**src/rtl/proc_pkg.sv**
```systemverilog
// Shared definitions for the simple processor: opcodes, ALU codes, control states and IR fields.
package proc_pkg;

    typedef enum logic [1:0] {T0, T1, T2, T3} state_t;

    localparam logic [3:0] OP_MV  = 4'b0000;
    localparam logic [3:0] OP_MVI = 4'b0001;
    localparam logic [3:0] OP_ADD = 4'b0010;
    localparam logic [3:0] OP_SUB = 4'b0011;
    localparam logic [3:0] OP_OR  = 4'b0100;
    localparam logic [3:0] OP_SLT = 4'b0101;
    localparam logic [3:0] OP_SLL = 4'b0110;
    localparam logic [3:0] OP_SRL = 4'b0111;

    localparam logic [2:0] ALU_ADD = 3'b000;
    localparam logic [2:0] ALU_SUB = 3'b001;
    localparam logic [2:0] ALU_OR  = 3'b010;
    localparam logic [2:0] ALU_SLT = 3'b011;
    localparam logic [2:0] ALU_SLL = 3'b100;
    localparam logic [2:0] ALU_SRL = 3'b101;

    localparam int unsigned OP_MSB = 15;
    localparam int unsigned OP_LSB = 12;
    localparam int unsigned RX_MSB = 11;
    localparam int unsigned RX_LSB = 9;
    localparam int unsigned RY_MSB = 8;
    localparam int unsigned RY_LSB = 6;

    function automatic logic is_alu_op(input logic [3:0] op);
        return (op >= OP_ADD) && (op <= OP_SRL);
    endfunction

    // ALU opcodes are contiguous from add, so the ALU code is the offset from OP_ADD.
    function automatic logic [2:0] alu_code(input logic [3:0] op);
        logic [3:0] diff;
        diff = op - OP_ADD;
        return diff[2:0];
    endfunction

endpackage

```
**src/rtl/dec3to8.sv**
```systemverilog
// 3-to-8 one-hot decoder with enable; all outputs low when disabled.
module dec3to8 (
    input  logic       en,
    input  logic [2:0] sel,
    output logic [7:0] y
);

    always_comb begin
        y = '0;
        if (en) begin
            y[sel] = 1'b1;
        end
    end

endmodule

```
**src/rtl/proc_control.sv**
```systemverilog
// Multicycle control unit: fetches an instruction from DIN and sequences register, bus and ALU
// strobes through states T0..T3.
module proc_control
    import proc_pkg::*;
#(
    parameter int unsigned DATA_W = 16
) (
    input  logic              Clock,
    input  logic              Resetn,
    input  logic              Run,
    input  logic [DATA_W-1:0] DIN,
    output logic              IRin,
    output logic [7:0]        Rin,
    output logic [7:0]        Rout,
    output logic              Gout,
    output logic              DINout,
    output logic              Ain,
    output logic              Gin,
    output logic [2:0]        alu_ctrl,
    output logic              Done
);

    state_t            state_q, state_d;
    logic [DATA_W-1:0] ir_q;

    logic [3:0] opcode;
    logic [2:0] rx, ry;
    logic       rin_en, rout_en;
    logic [2:0] rin_sel, rout_sel;
    logic       unused_ir;

    assign opcode    = ir_q[OP_MSB:OP_LSB];
    assign rx        = ir_q[RX_MSB:RX_LSB];
    assign ry        = ir_q[RY_MSB:RY_LSB];
    assign unused_ir = ^ir_q[RY_LSB-1:0];

    always_ff @(posedge Clock or negedge Resetn) begin
        if (!Resetn) begin
            state_q <= T0;
            ir_q    <= '0;
        end else begin
            state_q <= state_d;
            if (IRin) begin
                ir_q <= DIN;
            end
        end
    end

    always_comb begin
        state_d  = state_q;
        IRin     = 1'b0;
        rin_en   = 1'b0;
        rin_sel  = rx;
        rout_en  = 1'b0;
        rout_sel = rx;
        Gout     = 1'b0;
        DINout   = 1'b0;
        Ain      = 1'b0;
        Gin      = 1'b0;
        alu_ctrl = ALU_ADD;
        Done     = 1'b0;
        unique case (state_q)
            T0: begin
                if (Run) begin
                    // Gated so that every output stays low while reset is held.
                    IRin    = Resetn;
                    state_d = T1;
                end
            end
            T1: begin
                if (opcode == OP_MV) begin
                    rout_en  = 1'b1;
                    rout_sel = ry;
                    rin_en   = 1'b1;
                    Done     = 1'b1;
                    state_d  = T0;
                end else if (opcode == OP_MVI) begin
                    DINout  = 1'b1;
                    rin_en  = 1'b1;
                    Done    = 1'b1;
                    state_d = T0;
                end else if (is_alu_op(opcode)) begin
                    rout_en = 1'b1;
                    Ain     = 1'b1;
                    state_d = T2;
                end else begin
                    Done    = 1'b1;
                    state_d = T0;
                end
            end
            T2: begin
                rout_en  = 1'b1;
                rout_sel = ry;
                Gin      = 1'b1;
                alu_ctrl = alu_code(opcode);
                state_d  = T3;
            end
            T3: begin
                Gout    = 1'b1;
                rin_en  = 1'b1;
                Done    = 1'b1;
                state_d = T0;
            end
            default: state_d = T0;
        endcase
    end

    dec3to8 u_dec_rin (
        .en  (rin_en),
        .sel (rin_sel),
        .y   (Rin)
    );

    dec3to8 u_dec_rout (
        .en  (rout_en),
        .sel (rout_sel),
        .y   (Rout)
    );

endmodule

```
**config.mk**
```make
export PLATFORM = asap7
export DESIGN_NAME = proc_control
export DESIGN_NICKNAME = d
export VERILOG_FILES = /design/src/rtl/proc_pkg.sv /design/src/rtl/dec3to8.sv /design/src/rtl/proc_control.sv
export SDC_FILE = /design/constraint.sdc
export NUM_CORES = 1
export LEC_CHECK = 0
export BUFFER_PORTS_ARGS = -buffer_cell BUFx2_ASAP7_75t_R
export CELL_PAD_IN_SITES_DETAIL_PLACEMENT = 1
export CELL_PAD_IN_SITES_GLOBAL_PLACEMENT = 1
export CORE_MARGIN = 1
export CORE_UTILIZATION = 32
export CORNER = BC
export DETAILED_ROUTE_END_ITERATION = 12
export PLACE_DENSITY_LB_ADDON = 0.1
export RECOVER_POWER = 25
export SLEW_MARGIN = 15
export SYNTH_ARGS = -nofsm -noshare
export SYNTH_HDL_FRONTEND = slang
export SYNTH_SLANG_ARGS = --single-unit
```
**constraint.sdc**
```tcl
# times in ps, capacitances in fF
create_clock -name Clock -period 173 [get_ports Clock]
set_clock_uncertainty 15 [all_clocks]
set_input_delay 43.25 -clock Clock [delete_from_list [all_inputs] [get_ports Clock]]
set_output_delay 43.25 -clock Clock [all_outputs]
set_load 1 [all_outputs]
```
==> metrics.md, run 1 <==
| Metric | Value |
|---|---|
| Outcome | `complete, but fails checks` |
| Failing checks | `setup timing` |
| Leak | `about 0.015 uW` |
| Global route overflow | `0` |
| M2 Use GR | `0.123` |
| Critical path class | `reg -> out` |
| Slowest CP cell | `DFFASRHQNx1` |
| M4 GRT Util | `0.0280` |
| I/O Buffers | `37` |
| Mean Syn Cell Area | `0.127 sq um` |
| Total Power | `roughly 1100 uW` |
| Hold_sp | `DIN[10]` |
| Minimum clock period | `246 ps` |
| Root buffer cell | `BUFx2` |
| Worst EP arrival | `approximately 190 ps` |
| Slew @ Worst Pin | `around 42 ps` |
| # clock sinks | `12` |
| First-pass GRT wire length | `roughly 560 um` |
| 1st-iter DRT viols | `15` |
| F_max | `between 4 and 5 GHz` |
| Pin count of the biggest net entering global routing | `13` |
| Number of diodes | `0` |
| Drt first pass iters | `2` |
| Hold_buf cts | `0` |
| CP Capture Type | `primary output` |
| Hold Crit Class | `in -> reg` |
| GR peak layer | `M3` |
| Rows | `23` |
| Peak per-stage delay on the critical path | `between 50 and 60 ps` |
| Largest fanout on the critical path | `4` |
| Slew headroom | `0.870` |
| CTS tree | `done` |
| Power Density | `around 49,000 nW/um^2` |
| Vias per cell | `between 5 and 6` |
| Setup TNS | `-1670 ps` |
| Post-synth top area share | `0.359` |
| Tcrit/Tclk final | `1.42` |
| Multi-input logic area | `roughly 7.9 sq um` |
| Synth cell count leaders | `12 x DFFASRHQNx1, 12 x NOR2x1, 12 x OA21x2` |
| Die area | `68.8 sq um` |
| DR vias | `around 1,300` |
| Fin area | `22.9 sq um` |
| DP Area | `about 19 sq um` |
| Pins Over Slew Limit | `0` |
| P&R area growth vs syn | `80.7%` |
| Final worst setup slack | `-72.6 ps` |
| Ys Warns | `1` |
| DRC errors left | `0` |
| Mapped cell area | `12.7 sq um` |
| Netlist cell types | `24` |
| Die Y | `approximately 8.3 um` |
| Worst Reg2Reg Path Length in Cells | `7` |
| Fin. Hold Viols | `0` |
| Vias in the first global route | `approximately 1,300` |
| Asr flop ratio synth | `1.00` |
| Yosys top cell by area | `DFFASRHQNx1` |
| Clk pin slew, worst setup/hold paths | `~17 ps` |
| Nets | `roughly 210` |
| Sequential share of the synthesized area | `0.359` |
| CTS H-tree lvls | `1` |
| # fillers | `approximately 320` |
| ANT nets after route | `0` |
| Post-place setup slack | `-45.3 ps` |
| Crit path to | `Rout[4]` |
| Clock Latency Late Sink | `30 ps` |
| RePlAce Congestion | `around 0.47` |
| Largest cells by area after synthesis | `DFFASRHQNx1 36%, OA21x2 9.7%, NOR2x1 8.3%` |
| Reg-to-Reg Start | `state_q[0]` |
| Area of the core | `about 39 sq um` |
| Unrepaired setup endpoints after global routing | `true` |
| IO Count | `44` |
| DPL Wire Length | `between 200 and 300 um` |
| M3 Resource Use GR | `0.136` |
| R2r setup slk | `-21 ps` |
| Max Cap Viol | `0` |
| Final setup fails | `35` |
| Starting Density | `0.326` |
| R2R Path End | `ir_q[7]` |
| Total wire length | `approximately 350 um` |
| VDD IR max | `between 9 and 10 mV` |
| GRT Util Overall | `0.0641` |
| Reg area | `between 4 and 5 sq um` |
| Synthesized instance count | `100` |
| Util after Layout | `0.589` |
| Maximum clock path buffer count | `2` |
| Die W | `around 8.3 um` |
| CP required | `between 100 and 150 ps` |
| Startpoint types | `flop` |
| Post-synth top flop | `DFFASRHQNx1` |
| Seq cells post-synth | `12` |
| Num CTS Buffers | `3` |
| Share of cells above drive strength 1 | `0.642` |
| Worst-path cell chain | `AND2x4 -> AND3x4 -> AO221x2 -> OA21x2 -> BUFx3` |
| Critical Path Start | `state_q[1]` |
| Wire length per cell | `around 1.5 um` |
cell families (layout without fill, tap and decap cells):
logic type             after synthesis  after routing  share of synthesized area
and+or+nand+nor                     42             42                      0.322
AOI/OAI and AO/OA                   28             28                      0.228
buffers and inverters               17             93                     0.0885
DFF                                 12             12                      0.359
other                                1             12                    0.00345
worst min path at each step:
stage,to,cells after the start
6_report,ir_q[10],2
3_3_place_gp,ir_q[10],2
4_1_cts,state_q[1],2
5_1_grt,ir_q[14],2
2_1_floorplan,ir_q[10],0
3_5_place_dp,ir_q[10],2
metal layers:
metal	wire length, um	part of all wire
M2	133	0.38
M6	0	0
M7	0	0
M4	27	0.078
M5	17	0.049
M3	169	0.49
state kept, by name (all words and copies together), names as in the netlist:
name / cells
ir_q: 10
state_q: 2
worst max-delay path: cells and delay by family (launching register included):
kind            cells  cell delay [ps]
compound gates      2               42
simple gates        2               43
buf+inv             1               12
flops               1               57
where the power goes:
| group | internal (uW) | switching (uW) | total [uW] |
|---|---|---|---|
| Clock | 49.2 | 36.4 | 85.6 |
| Combinational | 475 | 315 | 789 |
| Sequential | 176 | 63.5 | 240 |
cell usage in the layout (no fill, tap or decap), types with 3 or more instances in the layout:
cell type,instances
INVx1,9
BUFx3,47
AND3x1,9
NOR2x1,6
AND4x1,4
TIEHIx1,12
NOR2x2,6
BUFx2,18
AND2x4,4
AO21x1,9
NAND2x1,3
BUFx6f,12
DFFASRHQNx1,12
OA21x2,12
OA211x2,4
AND3x4,3
layout make-up:
type,instances,share of cell area
Tie cell,12,0.0229
Multi-Input combinational cell,70,0.345
Clock buffer,4,0.0172
Timing Repair Buffer,77,0.331
Sequential cell,12,0.198
Tap cell,46,0.0585
Inverter,12,0.0261
metrics by stage:
step	hold WS, ps	std cells
3_5_place_dp	43.3	218
6_report	7.73	233
5_1_grt	6.27	233
2_1_floorplan	11.3	111
4_1_cts	6.08	229
3_3_place_gp	43.0	218
what timing repair did:
| item | 4_1_cts | 5_1_grt |
|---|---|---|
| cloned | 1 | 0 |
| resized for setup | 44 | 12 |
| setup buffers | 7 | 5 |
| pin swaps | 23 | 7 |
| setup endpoints to repair | 35 | 35 |
Power figures use the tool's default switching activity.
==> run 2: changes to the inputs <==
- CORE_UTILIZATION: 32 -> 27
==> metrics.md, run 2 (synthesized netlist as in run 1, its figures left out) <==
| Metric | Value |
|---|---|
| DRC errors left | `0` |
| Dpl cells | `222` |
| Slew headroom | `0.861` |
| First-pass GRT wire length | `563 um` |
| CP Capture Type | `primary output` |
| Unrepaired setup endpoints after global routing | `true` |
| DR vias | `~1,200` |
| Tcrit/Tclk final | `1.44` |
| Most frequent cells in the layout | `49 x BUFx3, 16 x BUFx2` |
| Critical path class | `reg -> out` |
| Outcome | `complete, but fails checks` |
| CP required | `about 110 ps` |
| Starting Density | `0.276` |
| Layout Cells excl Fill | `around 230` |
| Root buffer cell | `BUFx2` |
| IO Count | `44` |
| Fin area | `~22 sq um` |
| Logic pwr share | `0.683` |
| M3 routed wirelength | `approximately 170 um` |
| Pin count of the biggest net entering global routing | `13` |
| Leak | `around 0.014 uW` |
| Clock Latency Late Sink | `just over 30 ps` |
| Fin. Hold Viols | `0` |
| # clock sinks | `12` |
| Area of the core | `around 46 sq um` |
| Wire length per cell | `approximately 1.5 um` |
| ANT nets after route | `0` |
| Total Power | `1020 uW` |
| # fillers | `approximately 340` |
| Largest registers | `ir_q x10, state_q x2` |
| Max Cap Viol | `0` |
| Share of cells above drive strength 1 | `0.596` |
| Wl on M2 | `137 um` |
| VDD IR max | `between 5 and 6 mV` |
| Nets | `just over 200` |
| Drt first pass iters | `2` |
| CTS H-tree lvls | `1` |
| RePlAce Congestion | `~0.5` |
| F_max | `a little over 4 GHz` |
| Psw | `382 uW` |
| Slew @ Worst Pin | `44.4 ps` |
| Minimum clock period | `approximately 250 ps` |
| Switching portion of total power | `0.374` |
| P&R area growth vs syn | `71.5%` |
| Hold Crit Class | `in -> reg` |
| Vias in the first global route | `1,275` |
| Total wire length | `~350 um` |
| DPL Wire Length | `about 290 um` |
| Max FFs per register | `10` |
| Maximum clock path buffer count | `2` |
| Hold_buf cts | `0` |
| Global route overflow | `0` |
| Clk pin slew, worst setup/hold paths | `18 ps` |
| CTS tree | `done` |
| Die W | `around 9 um` |
| WL M4 | `about 20 um` |
| Largest Register | `ir_q` |
| I/O Buffers | `37` |
| Cell-internal power | `640 uW` |
| DP Area | `between 15 and 20 sq um` |
| Clock power frac | `0.085` |
| Power Density | `47,000 nW/um^2` |
| Final setup fails | `35` |
| Commonest non-fill, non-tap cell in the layout | `BUFx3` |
| Largest fanout on the critical path | `5` |
| Reg power frac | `0.232` |
| Die area | `between 70 and 80 sq um` |
| Num CTS Buffers | `3` |
| Final worst setup slack | `-75.3 ps` |
| Rows | `25` |
| Pins Over Slew Limit | `0` |
| Worst EP arrival | `approximately 190 ps` |
| GRT Util Overall | `0.0578` |
| 1st-iter DRT viols | `7` |
| Vias per cell | `5.21` |
| Number of diodes | `0` |
| Die Y | `about 9 um` |
| Startpoint types | `flop` |
| Failing checks | `setup timing` |
## run 2: cell count changes in the layout (fill, tap and decap cells not counted)
cell / previous run / this run
BUFx2: 18 / 16
AND5x2: 1 / 0
BUFx3: 47 / 49
BUFx4f: 1 / 0
BUFx12f: 2 / 0
AND5x1: 1 / 2
BUFx6f: 12 / 11
NOR2x2: 6 / 0
NOR2x1: 6 / 12
## run 2: metrics by stage
stage / setup TNS (ps) / hold slack (ps) / util / setup slack (ps)
final: -1556 / 7.45 / 0.474 / -75.3
after global routing: -1788 / 6.28 / 0.474 / -83.0
after CTS: -1641 / 5.27 / 0.469 / -78.5
after detailed placement: -827 / 43.2 / 0.425 / -45.4
after global placement: -777 / 43.0 / 0.425 / -42.6
after floorplan: -344 / 11.3 / - / -25.8
## run 2: metal layers
layer	vias to the layer above	part of all wire	GRT usage
M1	503	-	-
M2	638	0.39	0.115
M3	49	0.49	0.119
M4	23	0.058	0.0213
M5	0	0.049	0.0246
M6	0	0	0
M7	-	0	0
## run 2: cell type report
type | instances | area (sq um) | area share
multi-input cells | 70 | 7.39 | 0.340
inverters | 12 | 0.598 | 0.0275
repair buffers | 73 | 6.84 | 0.314
tie cells | 12 | 0.525 | 0.0241
clock buffers | 4 | 0.394 | 0.0181
flip-flops and latches | 12 | 4.55 | 0.209
well taps | 50 | 1.46 | 0.0670
## run 2: path summary, 6_finish.rpt
path                            startpoint       end  slack, ps  depth (start not counted)
worst min register to register     ir_q[6]   ir_q[6]         51                          3
max in group asynchronous           Resetn   ir_q[7]        122                          2
worst max-delay path            state_q[1]   Rout[2]        -75                          5
worst max register to register  state_q[1]  ir_q[12]        -10                          5
worst min-delay path               DIN[15]  ir_q[15]          7                          2
min in group asynchronous           Resetn  ir_q[14]         11                          2
## run 2: timing repair
item                                    in CTS  in global routing
gates resized for setup                     42                  7
cloned                                       3                  0
setup buffers                                6                  3
endpoints found under the setup margin      34                 35
pin swaps                                   25                 13
## run 2: power by group through the flow
| stage | clock [uW] | combinational, uW | sequential, uW |
|---|---|---|---|
| after detailed placement | 0 | 619 | 246 |
| after global placement | 0 | 610 | 244 |
| after global routing | 90.3 | 729 | 242 |
| after CTS | 86.9 | 696 | 238 |
| after floorplan | 0 | 374 | 235 |
| final | 86.5 | 699 | 238 |
## run 2: critical path, stage by stage (launching register included)
cell         delay (ps)
DFFASRHQNx1          59
AND2x4               20
AND4x1               27
OA211x2              24
OA21x2               16
BUFx3                12
==> run 3: changes to the inputs <==
- ABC_AREA: unset -> 1
==> metrics.md, run 3 <==
| Metric | Value |
|---|---|
| Outcome | `complete, but fails checks` |
| Failing checks | `setup timing` |
| Leak | `roughly 0.015 uW` |
| First-pass GRT wire length | `613 um` |
| Util after Layout | `0.492` |
| Max FFs per register | `10` |
| Dpl cells | `between 200 and 250` |
| Pins Over Slew Limit | `0` |
| Mean Syn Cell Area | `approximately 0.12 sq um` |
| 1st-iter DRT viols | `12` |
| Seq cells post-synth | `12` |
| F_max | `between 3 and 4 GHz` |
| Largest cells by area after synthesis | `DFFASRHQNx1 32%, NOR2x1 9.1%, AO21x1 7.9%` |
| Peak per-stage delay on the critical path | `between 40 and 50 ps` |
| Most frequent cells in the layout | `57 x BUFx3, 16 x BUFx2, 16 x BUFx6f` |
| Largest fanout on the critical path | `6` |
| ANT nets after route | `0` |
| Die area | `approximately 86 sq um` |
| Reg area | `~4.5 sq um` |
| CP required | `~110 ps` |
| Minimum clock period | `between 200 and 300 ps` |
| RePlAce Congestion | `roughly 0.53` |
| Max Cap Viol | `0` |
| DP Area | `around 22 sq um` |
| Fin area | `~25 sq um` |
| Worst EP arrival | `216 ps` |
| Maximum clock path buffer count | `2` |
| Number of diodes | `0` |
| Yosys top cell by area | `DFFASRHQNx1` |
| Tcrit/Tclk final | `1.59` |
| DPL Wire Length | `approximately 320 um` |
| Startpoint types | `flop` |
| Final setup fails | `35` |
| Most frequent cell after synthesis | `NOR2x1` |
| Clk pin slew, worst setup/hold paths | `about 18 ps` |
| Wire length per cell | `approximately 1.5 um` |
| Share of cells above drive strength 1 | `0.514` |
| Rows | `26` |
| Setup TNS | `-2211 ps` |
| Delay-heaviest family, CP | `buffers and inverters` |
| VDD IR max | `roughly 8.3 mV` |
| I/O Buffers | `37` |
| Unrepaired setup endpoints after global routing | `true` |
| Layout Cells excl Fill | `approximately 260` |
| Die W | `between 9 and 10 um` |
| Asr flop ratio synth | `1.00` |
| Synth cell count leaders | `15 x NOR2x1, 13 x AO21x1, 12 x DFFASRHQNx1` |
| Synthesized-area fraction occupied by and/or/nand/nor cells | `0.410` |
| Hold Crit Class | `in -> reg` |
| Slowest CP cell | `DFFASRHQNx1` |
| Complex-gate fraction of the synthesized area | `0.183` |
| WL M4 | `between 20 and 25 um` |
| Post-synth top area share | `0.317` |
| CP Capture Type | `primary output` |
| Netlist cell types | `24` |
| Largest family of logic cells by synthesized area | `simple AND/OR/NAND/NOR gates` |
| Total wire length | `approximately 400 um` |
| Wl on M2 | `~150 um` |
| Clock Latency Late Sink | `roughly 30 ps` |
| Vias in the first global route | `between 1,000 and 1,500` |
| Fin. Hold Viols | `0` |
| Crit path top cell by count | `BUFx6f` |
| Ys Warns | `1` |
| Critical path class | `reg -> out` |
| Largest registers | `ir_q x10, state_q x2` |
| WP buf/inv | `4` |
| Global route overflow | `0` |
| Slew headroom | `0.803` |
| Synthesized-area fraction occupied by adder cells | `0` |
| Starting Density | `0.282` |
| # fillers | `~390` |
| Root buffer cell | `BUFx2` |
| Slew @ Worst Pin | `around 63 ps` |
| Multi-input logic area | `slightly below 9 sq um` |
| DRC errors left | `0` |
| # clock sinks | `12` |
| Xor and xnor area share after synthesis | `0` |
| Power Density | `around 57,000 nW/um^2` |
| Mapped cell area | `about 14 sq um` |
| Sequential share of the synthesized area | `0.317` |
| Worst-path cell chain | `BUFx6f -> INVx4 -> BUFx6f -> NOR2x2 -> AOI21x1 -> NOR3x1 -> OAI21x1 -> NOR2x1 -> BUFx3` |
| P&R area growth vs syn | `74.2%` |
| Drt first pass iters | `3` |
| Post-synth top flop | `DFFASRHQNx1` |
| Largest Register | `ir_q` |
| CTS tree | `done` |
| GRT Util Overall | `0.0557` |
| Pin count of the biggest net entering global routing | `22` |
| DR vias | `~1,400` |
| IO Count | `44` |
| Num CTS Buffers | `3` |
| CTS H-tree lvls | `1` |
| Vias per cell | `between 5 and 6` |
| Commonest non-fill, non-tap cell in the layout | `BUFx3` |
| M3 routed wirelength | `about 200 um` |
| Area of the core | `50.8 sq um` |
| Nets | `approximately 230` |
| Synthesized instance count | `between 100 and 150` |
| Post-place setup slack | `-70.2 ps` |
| Die Y | `a little over 9 um` |
| Final worst setup slack | `-102 ps` |
-- run 3: cells by family after synthesis --
group	Yosys count
simple gates	58
other cells	1
buf+inv	18
flops	12
compound gates	26
-- run 3: layout make-up --
| type | instances | share of cell area |
|---|---|---|
| clock buffer | 4 | 0.0158 |
| inverter | 14 | 0.0327 |
| multi-input combinational | 84 | 0.357 |
| sequential | 12 | 0.182 |
| tap | 52 | 0.0607 |
| tie | 12 | 0.0210 |
| timing repair buffer | 86 | 0.331 |
-- run 3: final timing paths --
kind | cells past startpoint | endpoint | slack, ps | start
max in group asynchronous | 2 | ir_q[8] | 107 | Resetn
worst min register to register | 3 | ir_q[14] | 50 | ir_q[14]
min in group asynchronous | 2 | ir_q[14] | 18 | Resetn
worst max-delay path | 9 | Rout[1] | -102 | state_q[0]
worst min-delay path | 2 | ir_q[14] | 9 | DIN[14]
worst max register to register | 8 | ir_q[11] | -39 | state_q[1]
-- run 3: layer usage --
layer | vias up | GRT usage | part of all wire
M7 | - | 0 | 0
M6 | 0 | 0 | 0
M5 | 0 | 0.0264 | 0.044
M4 | 23 | 0.0169 | 0.059
M3 | 53 | 0.119 | 0.51
M2 | 724 | 0.108 | 0.38
M1 | 568 | - | -
-- run 3: repair_timing --
action | 4_1_cts | 5_1_grt
setup endpoints to repair | 35 | 35
resized for setup | 28 | 29
hold buffers | 0 | 0
cloned | 1 | 0
pin swaps | 14 | 30
setup buffers | 6 | 14
-- run 3: power by group --
group / leakage (uW) / total, uW / internal (uW) / switching, uW
registers: 0.00137 / 213 / 173 / 40.3
clock network: 0.000283 / 84.7 / 49.1 / 35.5
logic: 0.0137 / 1120 / 571 / 547
-- run 3: stage by stage --
| step | hold WS [ps] | total power, uW |
|---|---|---|
| 2_1_floorplan | 11.3 | 803 |
| 3_5_place_dp | 43.7 | 1120 |
| 6_report | 8.73 | 1420 |
| 4_1_cts | 5.42 | 1290 |
| 5_1_grt | 7.84 | 1470 |
| 3_3_place_gp | 43.2 | 1100 |
